==> src/rtl/if_stage_pkg.sv <==
// Shared definitions for the instruction-fetch stage: fetch FSM states,
// instruction word width and the default sequential PC step.
package if_stage_pkg;

    typedef enum logic [1:0] {
        ST_IDLE = 2'd0,
        ST_REQ  = 2'd1,
        ST_WAIT = 2'd2
    } fetch_state_t;

    localparam int unsigned INSTR_W     = 32;
    localparam int unsigned PC_STEP_DEF = 4;

endpackage

==> src/rtl/if_id_reg.sv <==
// IF/ID pipeline register. clear drops the valid bit, load captures a new
// fetch, hold keeps the current contents; otherwise the held entry is
// treated as consumed and valid drops. Payload fields keep their last value
// after valid drops.
module if_id_reg
    import if_stage_pkg::*;
#(
    parameter int unsigned XLEN = 32
) (
    input  logic               clk,
    input  logic               rst,
    input  logic               load,
    input  logic               hold,
    input  logic               clear,
    input  logic [INSTR_W-1:0] d_instr,
    input  logic [XLEN-1:0]    d_pc,
    input  logic [XLEN-1:0]    d_pc_plus4,
    output logic               valid,
    output logic [INSTR_W-1:0] instr,
    output logic [XLEN-1:0]    pc,
    output logic [XLEN-1:0]    pc_plus4
);

    // Register update: clear beats load, load beats hold.
    always_ff @(posedge clk) begin
        if (rst) begin
            valid    <= 1'b0;
            instr    <= '0;
            pc       <= '0;
            pc_plus4 <= '0;
        end else if (clear) begin
            valid <= 1'b0;
        end else if (load) begin
            valid    <= 1'b1;
            instr    <= d_instr;
            pc       <= d_pc;
            pc_plus4 <= d_pc_plus4;
        end else if (!hold) begin
            valid <= 1'b0;
        end
    end

endmodule

==> src/rtl/if_stage.sv <==
// Instruction-fetch stage: owns the PC, issues single-outstanding requests
// to a variable-latency imem, fills the IF/ID register and steers the PC on
// branch / jump / register-jump redirects and flushes.
// Optional macro IF_JR_EN adds the jr / jr_target register-jump ports.
module if_stage
    import if_stage_pkg::*;
#(
    parameter int unsigned     XLEN     = 32,
    parameter logic [XLEN-1:0] RESET_PC = '0,
    parameter int unsigned     PC_STEP  = PC_STEP_DEF
) (
    input  logic               clk,
    input  logic               rst,
    output logic               imem_req,
    output logic [XLEN-1:0]    imem_addr,
    input  logic               imem_rvalid,
    input  logic [INSTR_W-1:0] imem_rdata,
    input  logic               id_stall,
    input  logic               br_taken,
    input  logic [15:0]        br_offset,
    input  logic               jmp,
    input  logic [25:0]        jmp_index,
`ifdef IF_JR_EN
    input  logic               jr,
    input  logic [XLEN-1:0]    jr_target,
`endif
    input  logic               flush,
    output logic               if_valid,
    output logic [INSTR_W-1:0] if_instr,
    output logic [XLEN-1:0]    if_pc,
    output logic [XLEN-1:0]    if_pc_plus4
);

    fetch_state_t    state_q, state_d;
    logic [XLEN-1:0] pc_q;
    logic [XLEN-1:0] pc_seq;
    logic [XLEN-1:0] br_target;
    logic [XLEN-1:0] jmp_target;
    logic [XLEN-1:0] jr_addr;
    logic [XLEN-1:0] target;
    logic            discard_q;
    logic            jr_req;
    logic            redirect;
    logic            rsp_take;
    logic            ifid_clear;

    // Redirect decode and target selection (jr > jmp > br_taken).
    always_comb begin
`ifdef IF_JR_EN
        jr_req  = jr;
        jr_addr = jr_target & ~XLEN'(3);
`else
        jr_req  = 1'b0;
        jr_addr = '0;
`endif
        redirect   = jr_req | jmp | br_taken;
        br_target  = if_pc_plus4 + {{(XLEN-18){br_offset[15]}}, br_offset, 2'b00};
        jmp_target = {if_pc_plus4[XLEN-1:28], jmp_index, 2'b00};
        if (jr_req) begin
            target = jr_addr;
        end else if (jmp) begin
            target = jmp_target;
        end else begin
            target = br_target;
        end
        pc_seq     = pc_q + XLEN'(PC_STEP);
        ifid_clear = redirect | flush;
    end

    // Fetch FSM next state and request strobe. Only issue when IF/ID is
    // free or draining this cycle, so the response always has a slot.
    always_comb begin
        state_d   = state_q;
        imem_req  = 1'b0;
        imem_addr = pc_q;
        rsp_take  = 1'b0;
        case (state_q)
            ST_IDLE: state_d = ST_REQ;
            ST_REQ: begin
                imem_req = ~redirect & (~if_valid | ~id_stall);
                if (imem_req) begin
                    state_d = ST_WAIT;
                end
            end
            ST_WAIT: begin
                if (imem_rvalid) begin
                    state_d  = ST_REQ;
                    rsp_take = ~discard_q & ~redirect & ~flush;
                end
            end
            default: state_d = ST_IDLE;
        endcase
    end

    // State, PC and discard tracking. pc only advances when a fetch lands,
    // so a flushed fetch is retried from the same pc.
    always_ff @(posedge clk) begin
        if (rst) begin
            state_q   <= ST_IDLE;
            pc_q      <= RESET_PC;
            discard_q <= 1'b0;
        end else begin
            state_q <= state_d;
            if (redirect) begin
                pc_q <= target;
            end else if (rsp_take) begin
                pc_q <= pc_seq;
            end
            if (state_q == ST_WAIT) begin
                if (imem_rvalid) begin
                    discard_q <= 1'b0;
                end else if (ifid_clear) begin
                    discard_q <= 1'b1;
                end
            end
        end
    end

    if_id_reg #(
        .XLEN(XLEN)
    ) u_if_id (
        .clk        (clk),
        .rst        (rst),
        .load       (rsp_take),
        .hold       (id_stall),
        .clear      (ifid_clear),
        .d_instr    (imem_rdata),
        .d_pc       (pc_q),
        .d_pc_plus4 (pc_seq),
        .valid      (if_valid),
        .instr      (if_instr),
        .pc         (if_pc),
        .pc_plus4   (if_pc_plus4)
    );

endmodule
==> config.mk <==
export PLATFORM = asap7
export DESIGN_NAME = if_stage
export DESIGN_NICKNAME = d
export VERILOG_FILES = /design/src/rtl/if_stage_pkg.sv /design/src/rtl/if_id_reg.sv /design/src/rtl/if_stage.sv
export SDC_FILE = /design/constraint.sdc
export NUM_CORES = 1
export LEC_CHECK = 0
export ABC_CLOCK_PERIOD_IN_PS = 400
export BUFFER_PORTS_ARGS = -buffer_cell BUFx2_ASAP7_75t_R
export CORE_ASPECT_RATIO = 1.5
export CORE_MARGIN = 1
export CORE_UTILIZATION = 30
export CORNER = BC
export CTS_CLUSTER_DIAMETER = 20
export DETAILED_ROUTE_END_ITERATION = 8
export SLEW_MARGIN = 5
export SYNTH_ARGS = -nofsm -noshare
export SYNTH_HDL_FRONTEND = slang
export SYNTH_SLANG_ARGS = --single-unit
==> constraint.sdc <==
# times in ps, capacitances in fF
create_clock -name clk -period 400 [get_ports clk]
set_input_delay 40 -clock clk [delete_from_list [all_inputs] [get_ports clk]]
set_output_delay 40 -clock clk [all_outputs]
set_load 2 [all_outputs]
==> impl_metrics.csv, run 1 <==
group,metric,value,unit
run_status,status,"finished clean",
cts,numCtsBuffers,17,
route,drt_pass1_iterations,4,
sta,hold_violations,0,
synth,synthAdderAreaFrac,0.9288,%
cts,cts_tree,"built",
critical_path,crit_path_end_kind,"flip-flop",
layout,syn2layout_area_growth,21.03,%
synth,syn-instance-count,998,
synth,yosysUniqueCellTypes,43,
grt,grt_max_degree,43,
cts,cts_resized,0,
layout,fin_area,146.3,µm²
cts,clock-sinks,130,
synth,syn_nets,1080,
synth,avgSynthCellArea,0.1211,µm²
sta,finClkSkew,5.852,ps
floorplan,start_util,30.40,%
synth,yosys_warnings,1,
route,wl,3336,µm
sta,fmax,2.711,GHz
hold_path,holdPathStages,3,
route,viasPerCell,7.055,
critical_path,r2r_cells,9,
power,p_leak,103.2,nW
synth,synth_comb_area_leader,"compound AO/OA/AOI/OAI gates",
placed_design,io_buffer_count,210,
grt,grt_pass1_wl,4968,µm
synth,synth-compound-area-share,27.76,%
power,ir_drop,6689,µV
layout,finalNetCount,1254,
critical_path,crit_type,"reg2reg",
synth,synth-simple-area-share,21.05,%
layout,fillers,1961,
critical_path,crit_required,449,ps
cts,cts-root-buf,"BUFx8",
grt,grt_usage,8.119,%
critical_path,cp_max_fo,8,
placed_design,gp_congestion,0.5414,
cts,insertion_delay,61,ps
sta,min_period_over_period,92.21,%
sta,tightest_slew,116.6,ps
layout,drive_above_1_share,49.28,%
power,p_per_area,10480,mW/mm²
route,vias,9630,
route,ant_nets,0,
critical_path,arrival,417,ps
placed_design,detailed_place_hpwl,2559,µm
route,remaining_drc_errors,0,
cts,cts_buffer_depth,2,
sta,setup_viol,0,
hold_path,hold_class,"in2reg",
grt,grt-ovfl-total,0,
route,wl_m2,1295,µm
power,finalPower,1.533,mW
sta,finalMaxSlewViolations,0,
route,route.m3.wl,1613,µm
synth,async_flop_share,0,%
route,drt_iter0_drc,249,
floorplan,die_w,18.39,µm
cts,cts_hold_buf,0,
hold_path,holdPathEnd,"u_if_id.valid$_SDFFE_PP0P_",
synth,synthFlopType,"DFFHQNx1",
cts,clk_pin_slew_worst_paths,10,ps
floorplan,die_area,488.8,µm²
critical_path,timing.rr.start,"imem_addr[2]$_SDFFE_PP0P_",
sta,finalCriticalPeriod,368.9,ps
synth,seq_area_frac_synth,31.36,%
synth,synth_xor_xnor_area_share,8.492,%
synth,netlist_area,120.9,µm²
hold_path,hold_start,"id_stall",
critical_path,cp-start-kind,"flip-flop",
cts,cts_setup_buffers,0,
job,drv_cap,0,
layout,diodes,0,
sta,maxSlewHeadroom,63.57,%
sta,fin_setup_tns,0,ps
critical_path,regToRegSetupSlack,31,ps
sta,grt_setup_unrepaired,"no",
critical_path,r2r_end,"imem_addr[31]$_SDFFE_PP0P_",
cts,cts_max_level,4,
grt,first_global_vias,8800,
route,dr_wl_m4,319,µm
synth,ys_ff_latch,130,
route,routedWlPerCell,2.444,µm
floorplan,die_y,26.58,µm
floorplan,std_cell_rows,90,
floorplan,core_area,397.6,µm²
placed_design,post_dp_cell_area,137.7,µm²
critical_path,crit_start,"imem_addr[2]$_SDFFE_PP0P_",
floorplan,io-pin-count,211,
## critical path, cell delays in order (launching register included)
cell	delay, ps
DFFHQNx1	49
OR5x2	48
OR5x2	49
OR4x2	43
OR4x1	39
OR3x1	41
OR4x1	32
XNOR2x2	21
AND3x1	17
AO21x1	12
## synthesized netlist by cell type, types with 3 or more instances
library cell  instances  area share, %
MAJx2                 7           0.76
AND2x2               44            3.2
AND4x1                5           0.42
XNOR2x2              48            6.4
XOR2x2               16            2.1
INVx1               161            5.8
AOI22x1               3           0.36
OA222x2               3           0.43
NOR2x1               33            2.4
NAND2x1              61            4.4
AOI211x1             11            1.6
OAI21x1              15            1.4
AO222x2               7            1.0
OR5x1                 6           0.58
NOR3x1                3           0.40
BUFx2                68            4.1
OR4x1                 8           0.68
OA211x2              90            8.7
DFFHQNx1            130             31
AO21x1               46            3.3
OA21x2               43            3.6
AO32x1               13            1.3
AND5x1                3           0.29
AO221x1              16            1.9
AND3x1               30            2.2
OAI22x1               3           0.36
AO22x1                9           0.98
OR2x2                52            3.8
OR3x1                27            2.0
AOI21x1              18            1.7
## area by class of cell
| class | count | area [µm²] | area share, % |
|---|---|---|---|
| multi-input cells | 634 | 70.52 | 48.21 |
| flip-flops and latches | 130 | 37.91 | 25.91 |
| repair buffers | 228 | 17.00 | 11.62 |
| clock buffers | 27 | 8.063 | 5.512 |
| inverters | 161 | 7.057 | 4.824 |
| well taps | 180 | 5.249 | 3.588 |
| clock inverters | 5 | 0.4811 | 0.3289 |
## metal layers
layer | up-vias | GRT usage (%) | part of all wire (%)
M1 | 3741 | - | -
M2 | 5171 | 18.06 | 39
M3 | 611 | 16.24 | 48
M4 | 107 | 2.792 | 9.6
M5 | 0 | 2.431 | 3.2
M6 | 0 | 0 | 0
M7 | - | 0 | 0
## cells in the final DEF, fill, tap and decap left out, types with 4 or more instances in the layout
cell type	instances
BUFx3	16
OR2x2	52
BUFx16f	16
OA21x2	43
AOI211x1	11
NAND2x1	61
MAJx2	7
NOR2x1	33
AO22x1	9
AND3x1	29
BUFx24	4
DFFHQNx1	130
AOI21x1	18
AO221x1	16
XOR2x2	16
OA211x2	90
OR5x1	6
INVx1	160
XNOR2x2	48
OAI21x1	15
BUFx2	211
AO21x1	46
AO222x2	7
AO32x1	13
OR3x1	27
OR4x1	8
AND4x1	5
AND2x2	44
## worst max-delay path by stage
stage	end	slack, ps	depth (start not counted)
after global placement	imem_addr[31]$_SDFFE_PP0P_	37	9
after floorplan	imem_addr[23]$_SDFFE_PP0P_	46	11
after global routing	imem_addr[31]$_SDFFE_PP0P_	25	9
after detailed placement	imem_addr[31]$_SDFFE_PP0P_	33	9
after CTS	imem_addr[31]$_SDFFE_PP0P_	31	9
final	imem_addr[31]$_SDFFE_PP0P_	31	9
## cells by family after synthesis
| family | Yosys count |
|---|---|
| buffers and inverters | 234 |
| AND/OR/NAND/NOR | 279 |
| adder cells (fa/ha/maj) | 8 |
| flip-flops | 130 |
| AO/OA/AOI/OAI | 283 |
| XOR/XNOR | 64 |
## where the power goes
part	switching [mW]	internal, mW	leakage, nW
registers	0.0166	0.505	21.3
clock network	0.258	0.588	8.47
logic	0.0814	0.0842	73.4
total	0.356	1.18	103
## sequential cells by signal, indices dropped and copies added (netlist names)
name	count
discard_q	1
u_if_id.instr	32
state_q	2
imem_addr	32
u_if_id.valid	1
u_if_id.pc_plus4	32
u_if_id.pc	30
## per-stage QoR
step                      instances  hold WS (ps)  setup slack, ps  utilization (%)
after floorplan                 998         39.07            46.25                -
after global placement         1333         40.66            37.09            34.64
after detailed placement       1333         40.39            33.02            34.64
after CTS                      1365         1.626            30.70            36.79
after global routing           1365         3.026            25.34            36.79
final                          1365         6.167            31.14            36.79
No activity file was read; power rests on OpenSTA's default activity.
==> run 2: changes to the inputs <==
--- a/config.mk
+++ b/config.mk
@@ -9,10 +9,12 @@
 export BUFFER_PORTS_ARGS = -buffer_cell BUFx2_ASAP7_75t_R
 export CORE_ASPECT_RATIO = 1.5
 export CORE_MARGIN = 1
-export CORE_UTILIZATION = 30
+export CORE_UTILIZATION = 49
 export CORNER = BC
 export CTS_CLUSTER_DIAMETER = 20
 export DETAILED_ROUTE_END_ITERATION = 8
+export PLACE_DENSITY = 0.74
+export RECOVER_POWER = 100
 export SLEW_MARGIN = 5
 export SYNTH_ARGS = -nofsm -noshare
 export SYNTH_HDL_FRONTEND = slang
==> impl_metrics.csv, run 2 (same netlist as run 1, synthesis figures left out) <==
group,metric,value,unit
run_status,status,"finished clean",
job,drv_cap,0,
route,ant_nets,0,
layout,finalNetCount,1254,
cts,clock-sinks,130,
sta,maxSlewHeadroom,11.30,%
route,drt_iter0_drc,210,
sta,tightest_slew,283.8,ps
layout,layout_common_cells,"225 x BUFx2, 161 x INVx1, 130 x DFFHQNx1, 90 x OA211x2, 61 x NAND2x1",
floorplan,start_util,50.18,%
sta,hold_violations,0,
placed_design,gp_congestion,0.5760,
placed_design,io_buffer_count,210,
critical_path,crit_path_end_kind,"flip-flop",
sta,finalCriticalPeriod,370.8,ps
power,ir_drop,3364,µV
sta,fmax,2.697,GHz
grt,grt-ovfl-total,0,
sta,finClkSkew,4.146,ps
critical_path,arrival,422,ps
layout,fillers,1362,
sta,fin_setup_tns,0,ps
power,p_leak,98.30,nW
grt,grt_pass1_wl,4620,µm
cts,cts_buffer_depth,2,
sta,grt_setup_unrepaired,"no",
critical_path,crit_type,"reg2reg",
layout,drive_above_1_share,48.60,%
cts,insertion_delay,63,ps
placed_design,detailed_place_hpwl,2271,µm
floorplan,io-pin-count,211,
critical_path,crit_required,451,ps
floorplan,std_cell_rows,70,
route,wl,3008,µm
route,viasPerCell,7.196,
cts,numCtsBuffers,17,
route,dr_wl_m4,285,µm
route,vias,9506,
cts,cts-root-buf,"BUFx4",
layout,instances_no_fill,1321,
floorplan,die_area,314.8,µm²
critical_path,cp_max_fo,8,
route,wl_m2,1133,µm
floorplan,core_area,240.9,µm²
grt,grt_max_degree,62,
cts,clk_pin_slew_worst_paths,11,ps
grt,grt_usage,11.40,%
cts,cts_hold_buf,0,
route,route.m3.wl,1487,µm
layout,syn2layout_area_growth,16.71,%
layout,diodes,0,
cts,cts_max_level,4,
route,routed.top_layer,"M5",
sta,setup_viol,0,
route,routedWlPerCell,2.277,µm
route,remaining_drc_errors,0,
floorplan,die_y,21.24,µm
cts,cts_tree,"built",
layout,layout_commonest_cell,"BUFx2",
power,p_per_area,8655,mW/mm²
hold_path,hold_class,"in2reg",
cts,cts_setup_buffers,0,
sta,finalMaxSlewViolations,0,
floorplan,die_w,14.82,µm
cts,cts_resized,0,
route,drt_pass1_iterations,4,
sta,min_period_over_period,92.69,%
grt,first_global_vias,8765,
critical_path,cp-start-kind,"flip-flop",
placed_design,place_inst,1292,
==> run 2: per-layer routing <==
metal,global-route usage [%],vias to the layer above
M1,-,3737
M2,25.58,5083
M4,3.432,111
M7,0,-
M6,0,0
M5,3.228,0
M3,23.15,575
==> run 2: through the flow <==
stage / setup WS [ps] / power, mW / hold slack [ps] / area [µm²] / utilization [%]
after global placement: 37.04 / 0.6970 / 40.45 / 136.5 / 56.66
final: 29.23 / 1.221 / 5.762 / 141.1 / 58.57
after detailed placement: 35.37 / 0.6977 / 40.91 / 136.5 / 56.66
after CTS: 37.11 / 1.225 / 0.7383 / 141.6 / 58.77
after floorplan: 46.25 / 0.6541 / 39.07 / 120.9 / -
after global routing: 20.54 / 1.246 / 3.445 / 141.1 / 58.57
==> run 2: cell type report <==
class / instances / area, µm² / area share (%)
repair buffers: 228 / 16.68 / 11.82
multi-input cells: 634 / 70.28 / 49.82
clock buffers: 26 / 4.928 / 3.494
clock inverters: 2 / 0.1458 / 0.1034
inverters: 161 / 7.042 / 4.992
flip-flops and latches: 130 / 37.91 / 26.87
well taps: 140 / 4.082 / 2.894
==> run 2: power breakdown <==
| part | switching, mW | internal (mW) | total [mW] | leakage, nW |
|---|---|---|---|---|
| sequential | 0.0162 | 0.504 | 0.521 | 21.3 |
| clock | 0.198 | 0.338 | 0.537 | 4.70 |
| combinational | 0.0793 | 0.0843 | 0.164 | 72.3 |
==> run 2: path summary, 6_finish.rpt <==
kind	cells after the start	start	slack [ps]	to
max reg2reg	9	imem_addr[2]$_SDFFE_PP0P_	29	imem_addr[31]$_SDFFE_PP0P_
min reg2reg	1	u_if_id.pc[23]$_SDFFE_PP0P_	41	u_if_id.pc[23]$_SDFFE_PP0P_
max	9	imem_addr[2]$_SDFFE_PP0P_	29	imem_addr[31]$_SDFFE_PP0P_
min	4	jmp_index[7]	6	imem_addr[9]$_SDFFE_PP0P_
==> run 2: critical path: stages, from the launching register on <==
cell and delay [ps]:
DFFHQNx1 48, OR5x2 47, OR5x1 51, OR4x1 45, OR4x1 41, OR3x1 41, OR4x1 32, XNOR2x2 22
AND3x1 17, AO21x1 12
